File: src/rtl/sipo_deserializer.sv
// Serial-in, parallel-out receiver: assembles n LSB-first bits into a word and
// presents it through a holding register with valid/ready and a sticky overrun flag.
module sipo_deserializer #(
    parameter int n = 4
) (
    input  logic                 clk,
    input  logic                 reset_n,
    input  logic                 SI,
    input  logic                 shift_en,
    input  logic                 clear,
    input  logic                 ready,
    output logic [n-1:0]         P_out,
    output logic                 valid,
    output logic                 overrun,
    output logic [$clog2(n)-1:0] bit_cnt
);
    localparam int CW = $clog2(n);
    localparam logic [CW-1:0] LAST = CW'(n - 1);

    logic [n-1:0]  s_q, s_d;
    logic [CW-1:0] cnt_q, cnt_d;
    logic [n-1:0]  p_q, p_d;
    logic          valid_q, valid_d;
    logic          ovr_q, ovr_d;

    logic [n-1:0]  shifted;
    logic          complete;
    logic          accept;

    assign shifted  = {SI, s_q[n-1:1]};
    assign complete = shift_en && (cnt_q == LAST);
    assign accept   = valid_q && ready;

    always_comb begin
        s_d     = s_q;
        cnt_d   = cnt_q;
        p_d     = p_q;
        valid_d = valid_q;
        ovr_d   = ovr_q;
        if (clear) begin
            s_d     = '0;
            cnt_d   = '0;
            p_d     = '0;
            valid_d = 1'b0;
            ovr_d   = 1'b0;
        end else begin
            if (shift_en) begin
                s_d   = shifted;
                cnt_d = complete ? '0 : cnt_q + CW'(1);
            end
            if (accept)
                valid_d = 1'b0;
            // A completing word may only replace the holding register if it is free
            // or being drained on this same edge; otherwise it is dropped.
            if (complete) begin
                if (!valid_q || accept) begin
                    p_d     = shifted;
                    valid_d = 1'b1;
                end else begin
                    ovr_d = 1'b1;
                end
            end
        end
    end

    always_ff @(posedge clk or negedge reset_n) begin
        if (!reset_n) begin
            s_q     <= '0;
            cnt_q   <= '0;
            p_q     <= '0;
            valid_q <= 1'b0;
            ovr_q   <= 1'b0;
        end else begin
            s_q     <= s_d;
            cnt_q   <= cnt_d;
            p_q     <= p_d;
            valid_q <= valid_d;
            ovr_q   <= ovr_d;
        end
    end

    assign P_out   = p_q;
    assign valid   = valid_q;
    assign overrun = ovr_q;
    assign bit_cnt = cnt_q;
endmodule
File: config.mk
export PLATFORM = asap7
export DESIGN_NAME = sipo_deserializer
export DESIGN_NICKNAME = d
export VERILOG_FILES = /design/src/rtl/sipo_deserializer.sv
export SDC_FILE = /design/constraint.sdc
export NUM_CORES = 1
export LEC_CHECK = 0
export ABC_AREA = 1
export BUFFER_PORTS_ARGS = -buffer_cell BUFx3_ASAP7_75t_R
export CORE_MARGIN = 0.75
export CORE_UTILIZATION = 47
export CORNER = TC
export CTS_CLUSTER_SIZE = 40
export DETAILED_ROUTE_END_ITERATION = 8
export PLACE_DENSITY = 0.74
export SYNTH_ARGS = -nofsm -noshare
export SYNTH_HDL_FRONTEND = slang
export SYNTH_SLANG_ARGS = --single-unit
File: constraint.sdc
# times in ps, capacitances in fF
create_clock -name clk -period 160 [get_ports clk]
set_input_delay 24 -clock clk [delete_from_list [all_inputs] [get_ports clk]]
set_output_delay 24 -clock clk [all_outputs]
set_load 0.5 [all_outputs]
=== After elaboration in Yosys (flattened, before gate mapping) ===
Cells that the tools add are included.

* $add $sub $neg: 1
* Equality and inequality tests: 2
* Mux-type cells: 15
* Reductions and logical operators: 9

{| class="wikitable"
|+ Operators by type and width
! operator !! number
|-
| 4-bit two-way mux || 5
|-
| 1-bit two-way mux || 7
|-
| 2-bit two-way mux || 3
|-
| 2-bit nonzero test || 3
|-
| 2-bit AND reduction || 2
|-
| 2-bit by 1-bit adder with 2-bit output, second input constant || 1
|-
| 2-bit equality test, second input constant || 1
|-
| 1-bit logical AND || 2
|-
| 2-bit inequality test, second input constant || 1
|-
| 1-bit zero test || 1
|-
| 1-bit logical OR || 1
|}

* Bits in registers: 12
* Output and inout bits: 8
* Logic and storage cells: 32

=== Depth between registers and ports, before layout ===
Gate-level depths: netlist of run 1.

* Depth after elaboration: 5
* Gate-level depth with buffers: 5
* Mapped depth without buffers: 4

=== Worst setup path before layout of run 1 ===
Ideal clock, no wire load.

* Kind: reg-to-reg
* From: reg cnt_q[1] (netlist: bit_cnt[1])
* To: reg p_q[0] (netlist: P_out[0])
* Library setup time: 27.8 ps
* Arrival: 144.8 ps
* Data required time: 132.2 ps
* Slack: -12.7 ps
* Cell stages (with the launch flop): 5
* Buffers on the path: 0
* Clock period less this slack: 172.7 ps
* Cell sequence: DFFASRHQNx1 > NOR2x1 > AOI21x1 > OAI21x1 > OAI21x1

* Cells in the longest elaborated chain, start to end: 4

{| class="wikitable"
|+ Ends and longest elaborated chain
! what !! RTL line !! RTL
|-
| start: declaration || 21 || <nowiki>logic [CW-1:0] cnt_q, cnt_d;</nowiki>
|-
| start signal: assignment || 75 || <nowiki>cnt_q <= cnt_d;</nowiki>
|-
| 2-bit equality test || 31 || <nowiki>assign complete = shift_en && (cnt_q == LAST);</nowiki>
|-
| 1-bit logical AND || 31 ||
|-
| 2-bit nonzero test (no source line) || n/a ||
|-
| 2-bit AND reduction (no source line) || n/a ||
|-
| end signal: assignment || 76 || <nowiki>p_q <= p_d;</nowiki>
|-
| end: declaration || 22 || <nowiki>logic [n-1:0] p_q, p_d;</nowiki>
|}

Every way passes these cells.
A chain may end at the register's enable or synchronous reset.

=== Worst setup path in the final report of run 1 ===
* From: reg cnt_q[0] (netlist: bit_cnt[0])
* To: out bit_cnt[0]

{| class="wikitable"
|+ RTL lines
! what !! RTL line !! RTL
|-
| end: declaration || 15 || <nowiki>output logic [$clog2(n)-1:0] bit_cnt</nowiki>
|}

No word-level cell between the ends.

==> flow_metrics.env, run 1 <==
export IMPL_outcome="complete, but fails checks"
export IMPL_violations="setup timing"
export IMPL_cp_required_ps=136
export IMPL_crit_type="flop to output pin"
export IMPL_rsz0062_at_grt="yes"
export IMPL_layout_area_overhead_vs_synth_pct=48.7
export IMPL_placementRows=15
export IMPL_vias=622
export IMPL_rr_worst_depth=5
export IMPL_clock_sinks=11
export IMPL_synth_top_flop_cell="DFFASRHQNx1"
export IMPL_synth_commonest_cells="DFFASRHQNx1, INVx1, OAI21x1"
export IMPL_synthAdderAreaFrac=0
export IMPL_crit_arrival_ps=159
export IMPL_grt_pass1_vias=608
export IMPL_grt_use_m2=0.132
export IMPL_skew_ps=2.29
export IMPL_grt_pass1_wl_microns=258
export IMPL_ios=14
export IMPL_setup_violations=9
export IMPL_cp_start_kind="flop"
export IMPL_cts_buffer_depth=2
export IMPL_holdPathStages=3
export IMPL_slew_headroom=0.820
export IMPL_setup_tns_ps=-132
export IMPL_power_leakage_nw=11.1
export IMPL_ys_types=18
export IMPL_cap_violations=0
export IMPL_fin_util=0.754
export IMPL_synthArstFlopShare=1.00
export IMPL_drc=0
export IMPL_p_per_area_nw_per_um2=13000
export IMPL_drtIter0Drc=1
export IMPL_wl_per_cell_microns=1.16
export IMPL_antenna_left=0
export IMPL_worst_skew_pair_late_latency_ps=40
export IMPL_yosys_area_top_type="DFFASRHQNx1"
export IMPL_pre_cts_ws_ps=-14.6
export IMPL_crit_path_end_kind="output pin"
export IMPL_nets=106
export IMPL_m3_usage=0.122
export IMPL_hold_viol=0
export IMPL_yosys_top_cells_area="DFFASRHQNx1, OAI21x1, NOR3x2, INVx1, NAND2x2"
export IMPL_setup_slack_ps=-23.2
export IMPL_cts_buffers=3
export IMPL_grt_use_total=0.0618
export IMPL_synth_compound_area_frac=0.213
export IMPL_r2r_slack_ps=-19
export IMPL_n_antenna_cell=0
export IMPL_worst_pin_slew_ps=57.6
export IMPL_start_util=0.507
export IMPL_r2r_start="bit_cnt[1]$_DFFE_PN0P_"
export IMPL_synth_warnings=1
export IMPL_drive_above_1_share=0.485
export IMPL_path_max_fanout=3
export IMPL_cts_root_buffer="BUFx2"
export IMPL_synth_xor_area_frac=0
export IMPL_cts_tree="built"
export IMPL_busiest_layer="M2"
export IMPL_fin_crit_sh=1.15
export IMPL_core_sq_um=17.3
export IMPL_use_m4=0.0202
export IMPL_peakVddDrop_v=0.00450
export IMPL_holdWs_ps=2.89
export IMPL_ys_seq_area_frac=0.476
export IMPL_min_delay_start="SI"
export IMPL_synth_cells=57
export IMPL_synth_comb_area_leader="compound AO/OA/AOI/OAI gates"
export IMPL_drv_slew=0
export IMPL_min_period_ps=183
export IMPL_dpl_hpwl_microns=107
export IMPL_h_tree_depth=1
export IMPL_dieHeight_microns=5.82
export IMPL_fp_dieW_microns=5.82
export IMPL_clkTransAtPathRegs_ps=23
export IMPL_reg2reg_to="P_out[2]$_DFFE_PN0P_"
export IMPL_ys_ff_latch=11
export IMPL_yosys_area_share_simple=0.206
export IMPL_vias_per_cell=4.82
export IMPL_syn_area_sq_um=8.76
export IMPL_final_cells=129
export IMPL_hold_class="input port to flop"
export IMPL_routed_wl_microns=149
export IMPL_grt_max_degree=12
export IMPL_overflow=0
export IMPL_holdPathEnd="P_out[3]$_DFFE_PN0P_"
export IMPL_gp_congestion=0.472
export IMPL_die_area_sq_um=33.8
export IMPL_placed_cells=112
export IMPL_yosysTopAreaCellShare=0.476
export IMPL_dr_pass1_iters=2
export IMPL_io_buffers=13
export IMPL_synth_avg_cell_area_sq_um=0.154
export IMPL_fmax_mhz=5460
-- what timing repair did --
item                                   CTS  global route
resized for setup                        4             0
pin swaps                                7             4
cloned                                   0             0
setup endpoints to repair               13            15
setup buffers                            7             4
endpoints found under the hold margin   11             0
hold buffers                             2             0
-- critical path, cell delays in order (launching register included) --
cell,delay (ps)
DFFASRHQNx1,68
BUFx6f,27
INVx3,8
BUFx3,15
-- per-stage QoR --
| step | power (mW) | area [sq um] |
|---|---|---|
| floorplan | 0.0753 | 9.20 |
| global placement | 0.0873 | 11.4 |
| detailed placement | 0.0875 | 11.4 |
| CTS | 0.168 | 12.7 |
| global route | 0.175 | 13.0 |
| finish | 0.169 | 13.0 |
-- flip-flops by register name, summed over array words and instances (netlist names) --
register  count
s_q           3
valid         1
P_out         4
overrun       1
bit_cnt       2
-- layout make-up --
cell class / count / area (sq um)
Fill cell: 78 / 4.24
Tie cell: 11 / 0.481
Timing Repair Buffer: 29 / 2.62
Sequential cell: 11 / 4.17
Multi-Input combinational cell: 31 / 3.67
Inverter: 13 / 0.787
Clock buffer: 4 / 0.423
Tap cell: 30 / 0.875
-- logic make-up (layout without fill, tap and decap cells) --
group,after synthesis,in the layout
buf+inv,14,46
flops,11,11
simple gates,14,14
compound gates,17,17
other cells,1,11
-- where the power goes --
part	total (mW)	internal, mW	switching (mW)
Clock	0.0748	0.0452	0.0295
Sequential	0.0542	0.0527	0.00154
Combinational	0.0398	0.0184	0.0214
-- how the worst max path moves through the flow --
| stage | from | end | slack (ps) | depth (start not counted) |
|---|---|---|---|---|
| floorplan | bit_cnt[1]$_DFFE_PN0P_ | P_out[0]$_DFFE_PN0P_ | -12 | 4 |
| global placement | bit_cnt[0]$_DFFE_PN0P_ | P_out[1]$_DFFE_PN0P_ | -13 | 4 |
| detailed placement | bit_cnt[0]$_DFFE_PN0P_ | P_out[2]$_DFFE_PN0P_ | -15 | 4 |
| CTS | bit_cnt[0]$_DFFE_PN0P_ | bit_cnt[0] | -21 | 3 |
| global route | bit_cnt[0]$_DFFE_PN0P_ | bit_cnt[0] | -30 | 3 |
| finish | bit_cnt[0]$_DFFE_PN0P_ | bit_cnt[0] | -23 | 3 |
-- cells in the final DEF (no fill, tap or decap) --
cell         count
NOR3x2           2
DFFASRHQNx1     11
AOI21x1          2
AND3x1           1
AO22x2           1
AO21x1           4
OAI21x1          8
BUFx2            5
TIEHIx1         11
INVx3            1
INVx1            8
NAND2x2          3
OR2x2            1
BUFx6f           2
AO21x2           2
BUFx10           1
INVx2            2
INVx8            1
NOR2x1           5
AND2x2           1
NAND2x1          1
BUFx3           25
INVx5            1
-- per-layer routing --
layer | vias to the layer above | wire length, microns | share of wire
M1 | 247 | - | -
M2 | 329 | 50 | 0.34
M3 | 35 | 78 | 0.52
M4 | 11 | 13 | 0.087
M5 | 0 | 6 | 0.040
M6 | 0 | 0 | 0
M7 | - | 0 | 0
Note: power is estimated with default switching activity, not from simulation.
==> run 2: changes to the inputs <==
Settings changed: ABC_AREA 1 to not set, CORE_UTILIZATION 47 to 46, HOLD_SLACK_MARGIN set to 5.0.
==> run 2 against run 1 <==
- sequential power increased by 3%
- highest routed layer unchanged
- clock-buffer cell count unchanged
- largest power group is now registers
- die area down 9.7%
- setup slack lost 18 ps
- the run still ends with setup timing unresolved
- fmax is 8.7% lower
- routed wire length down 7.4%
- critical path depth increased by 2
==> flow_metrics.env, run 2 <==
export IMPL_critPathMaxStageDelay_ps=66
export IMPL_synth_commonest_cells="DFFASRHQNx1, INVx1, NAND2x1, OA211x2"
export IMPL_holdPathStages=3
export IMPL_routed_wl_microns=138
export IMPL_crit_type="flop to flop"
export IMPL_cpMaxStageDelayCell="DFFASRHQNx1"
export IMPL_yosys_area_top_type="DFFASRHQNx1"
export IMPL_dieHeight_microns=5.53
export IMPL_grt_max_degree=12
export IMPL_grt_pass1_vias=554
export IMPL_r2r_start="valid$_DFF_PN0_"
export IMPL_antenna_left=0
export IMPL_min_period_ps=201
export IMPL_hold_viol=0
export IMPL_cts_tree="built"
export IMPL_synth_most_common_cell="DFFASRHQNx1"
export IMPL_worst_pin_slew_ps=52.5
export IMPL_n_antenna_cell=0
export IMPL_wl_m2_microns=48
export IMPL_cts_buffer_depth=2
export IMPL_ys_types=17
export IMPL_mostFrequentLayoutCells="BUFx3, DFFASRHQNx1, TIEHIx1, INVx1, BUFx2"
export IMPL_yosys_top_cells_area="DFFASRHQNx1, OA211x2, NAND2x1, INVx1, OA21x2"
export IMPL_multiInputGateArea_sq_um=2.65
export IMPL_fp_dieW_microns=5.53
export IMPL_core_sq_um=15.1
export IMPL_fillers=93
export IMPL_r2r_slack_ps=-41
export IMPL_ys_seq_area_frac=0.559
export IMPL_rr_worst_depth=5
export IMPL_drtIter0Drc=2
export IMPL_skew_ps=2.42
export IMPL_placed_cells=105
export IMPL_grt_use_total=0.0656
export IMPL_slew_headroom=0.836
export IMPL_violations="setup timing"
export IMPL_cap_violations=0
export IMPL_dr_wl_m3_microns=69
export IMPL_largest_register_ff_count=4
export IMPL_overflow=0
export IMPL_cts_buffers=3
export IMPL_synth_top_flop_cell="DFFASRHQNx1"
export IMPL_ys_ff_latch=11
export IMPL_yosysTopAreaCellShare=0.559
export IMPL_final_common_cell="BUFx3"
export IMPL_p_per_area_nw_per_um2=12200
export IMPL_outcome="complete, but fails checks"
export IMPL_placementRows=14
export IMPL_clock_sinks=11
export IMPL_cp_start_kind="flop"
export IMPL_path_max_fanout=8
export IMPL_vias=568
export IMPL_synthArstFlopShare=1.00
export IMPL_h_tree_depth=1
export IMPL_start_util=0.494
export IMPL_crit_path_end_kind="flop"
export IMPL_min_delay_start="clear"
export IMPL_synth_warnings=1
export IMPL_top_layer="M5"
export IMPL_syn_area_sq_um=7.47
export IMPL_path_cells="OR2x6 > AND4x1 > BUFx6f > AND2x4 > OA21x2"
export IMPL_holdPathEnd="valid$_DFF_PN0_"
export IMPL_drive_above_1_share=0.511
export IMPL_drv_slew=0
export IMPL_die_area_sq_um=30.6
export IMPL_m4WireLength_microns=8
export IMPL_dpl_hpwl_microns=102
export IMPL_dr_pass1_iters=2
export IMPL_synth_avg_cell_area_sq_um=0.152
export IMPL_fin_crit_sh=1.25
export IMPL_cts_root_buffer="BUFx2"
export IMPL_io_buffers=13
export IMPL_peakVddDrop_v=0.00307
export IMPL_worst_skew_pair_late_latency_ps=40
export IMPL_clkTransAtPathRegs_ps=22
export IMPL_fmax_mhz=4980
export IMPL_rsz0062_at_grt="yes"
export IMPL_regArea_sq_um=4.17
export IMPL_pre_cts_ws_ps=-42.1
export IMPL_grt_pass1_wl_microns=228
export IMPL_drc=0
export IMPL_reg2reg_to="P_out[3]$_DFFE_PN0P_"
export IMPL_final_cells=118
export IMPL_power_leakage_nw=9.83
export IMPL_nets=97
export IMPL_crit_start="valid$_DFF_PN0_"
export IMPL_gp_congestion=0.482
export IMPL_setup_slack_ps=-40.7
export IMPL_vias_per_cell=4.81
export IMPL_crit_arrival_ps=227
export IMPL_fin_util=0.754
export IMPL_ios=14
export IMPL_hold_class="input port to flop"
export IMPL_layout_area_overhead_vs_synth_pct=52.5
export IMPL_synth_cells=49
export IMPL_cp_required_ps=186
export IMPL_setup_violations=11
export IMPL_wl_per_cell_microns=1.17
[run 2: cell count changes after synthesis, sizes merged, moves of 2 or more]
| cell | before | now |
|---|---|---|
| OAI21 | 8 | 0 |
| OA211 | 0 | 6 |
| AO21 | 6 | 1 |
| NOR2 | 5 | 2 |
| INV | 13 | 11 |
| NAND2 | 4 | 6 |
| NOR3 | 2 | 0 |
| OA21 | 0 | 2 |
[run 2: kinds of logic after synthesis]
| logic type | synth area share |
|---|---|
| flops | 0.559 |
| simple gates | 0.178 |
| compound gates | 0.148 |
| buf+inv | 0.0879 |
| xor+xnor | 0.0215 |
| other cells | 0.00586 |
[run 2: layout make-up]
type	instances	share of cell area
inverters	11	0.0448
tie cells	11	0.0423
flip-flops and latches	11	0.366
well taps	28	0.0717
repair buffers	28	0.216
multi-input cells	25	0.233
clock buffers	4	0.0256
[run 2: timing repair]
item                       in CTS  in global routing
resized for setup               0                  0
setup buffers                   4                  2
hold endpoints to repair       13                  0
pin swaps                       5                  1
hold buffers                    3                  0
setup endpoints to repair      10                 16
[run 2: how the worst max path moves through the flow]
stage,to,cells after the start
finish,P_out[3]$_DFFE_PN0P_,5
global route,P_out[3]$_DFFE_PN0P_,5
CTS,P_out[3]$_DFFE_PN0P_,5
detailed placement,P_out[3]$_DFFE_PN0P_,5
global placement,P_out[3]$_DFFE_PN0P_,5
floorplan,P_out[3]$_DFFE_PN0P_,5
[run 2: metal layers]
| metal | up-vias | track usage |
|---|---|---|
| M5 | 0 | 0.0480 |
| M4 | 13 | 0.0253 |
| M6 | 0 | 0 |
| M7 | - | 0 |
| M1 | 224 | - |
| M2 | 307 | 0.131 |
| M3 | 24 | 0.122 |
[run 2: worst max-delay path, delay by kind of cell (launching register included)]
kind	cells	cell delay (ps)
simple gates	3	77
buf+inv	1	23
flops	1	66
compound gates	1	20
[run 2: report_power, final]
group,leakage [nW],total [mW],internal (mW),switching [mW]
sequential,1.63,0.0560,0.0533,0.00274
clock,0.273,0.0533,0.0253,0.0280
combinational,7.93,0.0297,0.0168,0.0129
total,9.83,0.139,0.0953,0.0437
[run 2: through the flow]
stage,hold slack [ps],power [mW],instance area (sq um),setup TNS (ps)
2_1_floorplan,2.84,0.0702,7.96,-127
3_3_place_gp,22.7,0.0836,10.4,-150
3_5_place_dp,22.9,0.0839,10.4,-179
4_1_cts,7.12,0.138,11.2,-246
5_1_grt,5.11,0.144,11.4,-318
6_report,5.78,0.139,11.4,-244
==> run 3: changes to the inputs <==
Settings changed: SKIP_CTS_REPAIR_TIMING set to 1.
==> run 3 against run 2 <==
- the run still ends with setup timing unresolved
- highest routed layer unchanged
- clock-buffer cell count stayed put
- non-clock buffer count stayed put
- critical path type unchanged
- hold slack better by 0.88 ps
- die area stayed put
- clock skew hardly changed
- final cell count stayed put
- combinational power hardly changed
- total power is 0.66% lower
- critical path depth stayed put
- routed wire length is 0.72% lower
==> flow_metrics.env, run 3 (synthesis results as in run 2) <==
export IMPL_outcome="complete, but fails checks"
export IMPL_violations="setup timing"
export IMPL_mostFrequentLayoutCells="BUFx3, DFFASRHQNx1, TIEHIx1, INVx1, BUFx2"
export IMPL_power_internal_uw=95.4
export IMPL_top_layer="M5"
export IMPL_p_sw_uw=42.7
export IMPL_clock_sinks=11
export IMPL_cap_violations=0
export IMPL_peakVddDrop_v=0.00338
export IMPL_cp_required_ps=185
export IMPL_dpl_hpwl_microns=102
export IMPL_crit_type="flop to flop"
export IMPL_cts_tree="built"
export IMPL_n_antenna_cell=0
export IMPL_cts_root_buffer="BUFx2"
export IMPL_drv_slew=0
export IMPL_nets=97
export IMPL_multiInputGateArea_sq_um=2.65
export IMPL_io_buffers=13
export IMPL_grt_use_total=0.0622
export IMPL_power_leakage_nw=9.83
export IMPL_die_area_sq_um=30.6
export IMPL_gp_congestion=0.482
export IMPL_p_seq_frac=0.406
export IMPL_dr_pass1_iters=2
export IMPL_skew_ps=2.39
export IMPL_p_per_area_nw_per_um2=12100
export IMPL_h_tree_depth=1
export IMPL_antenna_left=0
export IMPL_drc=0
export IMPL_wl_m2_microns=46
export IMPL_placementRows=14
export IMPL_core_sq_um=15.1
export IMPL_fin_util=0.754
export IMPL_drtIter0Drc=5
export IMPL_cts_buffers=3
export IMPL_final_common_cell="BUFx3"
export IMPL_combPwrFrac=0.215
export IMPL_largest_register_ff_count=4
export IMPL_start_util=0.494
export IMPL_drive_above_1_share=0.511
export IMPL_clkTransAtPathRegs_ps=20
export IMPL_vias=561
export IMPL_holdWs_ps=6.67
export IMPL_cts_buffer_depth=2
export IMPL_dieHeight_microns=5.53
export IMPL_grt_max_degree=12
export IMPL_grt_pass1_wl_microns=216
export IMPL_grt_pass1_vias=525
export IMPL_m4WireLength_microns=9
export IMPL_wl_per_cell_microns=1.16
export IMPL_routed_wl_microns=137
export IMPL_vias_per_cell=4.75
export IMPL_slew_headroom=0.837
export IMPL_fin_crit_sh=1.25
export IMPL_fp_dieW_microns=5.53
export IMPL_worst_skew_pair_late_latency_ps=40
export IMPL_fmax_mhz=5010
export IMPL_ios=14
export IMPL_hold_class="input port to flop"
export IMPL_fillers=93
export IMPL_min_period_ps=200
export IMPL_overflow=0
export IMPL_path_max_fanout=8
export IMPL_crit_arrival_ps=225
export IMPL_cp_start_kind="flop"
export IMPL_setup_violations=11
export IMPL_regArea_sq_um=4.17
export IMPL_worst_pin_slew_ps=52.0
export IMPL_p_clk_frac=0.379
export IMPL_setup_slack_ps=-39.7
export IMPL_rsz0062_at_grt="yes"
export IMPL_dr_wl_m3_microns=70
export IMPL_power_share_switching=0.309
export IMPL_layout_area_overhead_vs_synth_pct=52.5
export IMPL_crit_path_end_kind="flop"
export IMPL_hold_viol=0
-- run 3: cell counts in the layout (fill, tap and decap cells not counted) --
No cell type changed its count.
-- run 3: per-stage QoR --
| stage | setup TNS (ps) | cell area, sq um | worst slack [ps] | std cells | power (mW) |
|---|---|---|---|---|---|
| after floorplan | -127 | 7.96 | -33.8 | 59 | 0.0702 |
| after global placement | -150 | 10.4 | -35.5 | 105 | 0.0836 |
| after detailed placement | -179 | 10.4 | -42.1 | 105 | 0.0839 |
| after CTS | -239 | 10.6 | -44.2 | 109 | 0.135 |
| after global routing | -316 | 11.4 | -44.0 | 118 | 0.143 |
| final | -251 | 11.4 | -39.7 | 118 | 0.138 |
-- run 3: metal layers --
metal | global-route usage | vias up
M1 | - | 224
M2 | 0.119 | 293
M3 | 0.118 | 31
M4 | 0.0253 | 13
M5 | 0.0464 | 0
M6 | 0 | 0
M7 | 0 | -
-- run 3: worst paths after layout --
| path | to | cells after the start | from | slack (ps) |
|---|---|---|---|---|
| setup / recovery | P_out[3]$_DFFE_PN0P_ | 5 | valid$_DFF_PN0_ | -40 |
| hold / removal | valid$_DFF_PN0_ | 3 | clear | 7 |
| setup reg to reg | P_out[3]$_DFFE_PN0P_ | 5 | valid$_DFF_PN0_ | -40 |
| hold reg to reg | overrun$_DFFE_PN0P_ | 2 | overrun$_DFFE_PN0P_ | 72 |
| max in group asynchronous | overrun$_DFFE_PN0P_ | 3 | reset_n | 133 |
| min in group asynchronous | bit_cnt[0]$_DFFE_PN0P_ | 3 | reset_n | 10 |
-- run 3: layout make-up --
class | instances | area share
Timing Repair Buffer | 28 | 0.216
Tie cell | 11 | 0.0423
Multi-Input combinational cell | 25 | 0.233
Inverter | 11 | 0.0448
Clock buffer | 4 | 0.0256
Sequential cell | 11 | 0.366
Tap cell | 28 | 0.0717
-- run 3: power groups by stage --
stage,Sequential [mW],Clock (mW),Combinational (mW)
finish,0.0561,0.0524,0.0296
global route,0.0562,0.0559,0.0312
CTS,0.0560,0.0528,0.0266
detailed placement,0.0575,0,0.0264
global placement,0.0574,0,0.0262
floorplan,0.0574,0,0.0127
-- run 3: critical path, stage by stage (launching register included) --
cell and delay (ps):
DFFASRHQNx1 66, OR2x6 27, AND4x1 30, BUFx6f 23
AND2x4 19, OA21x2 19
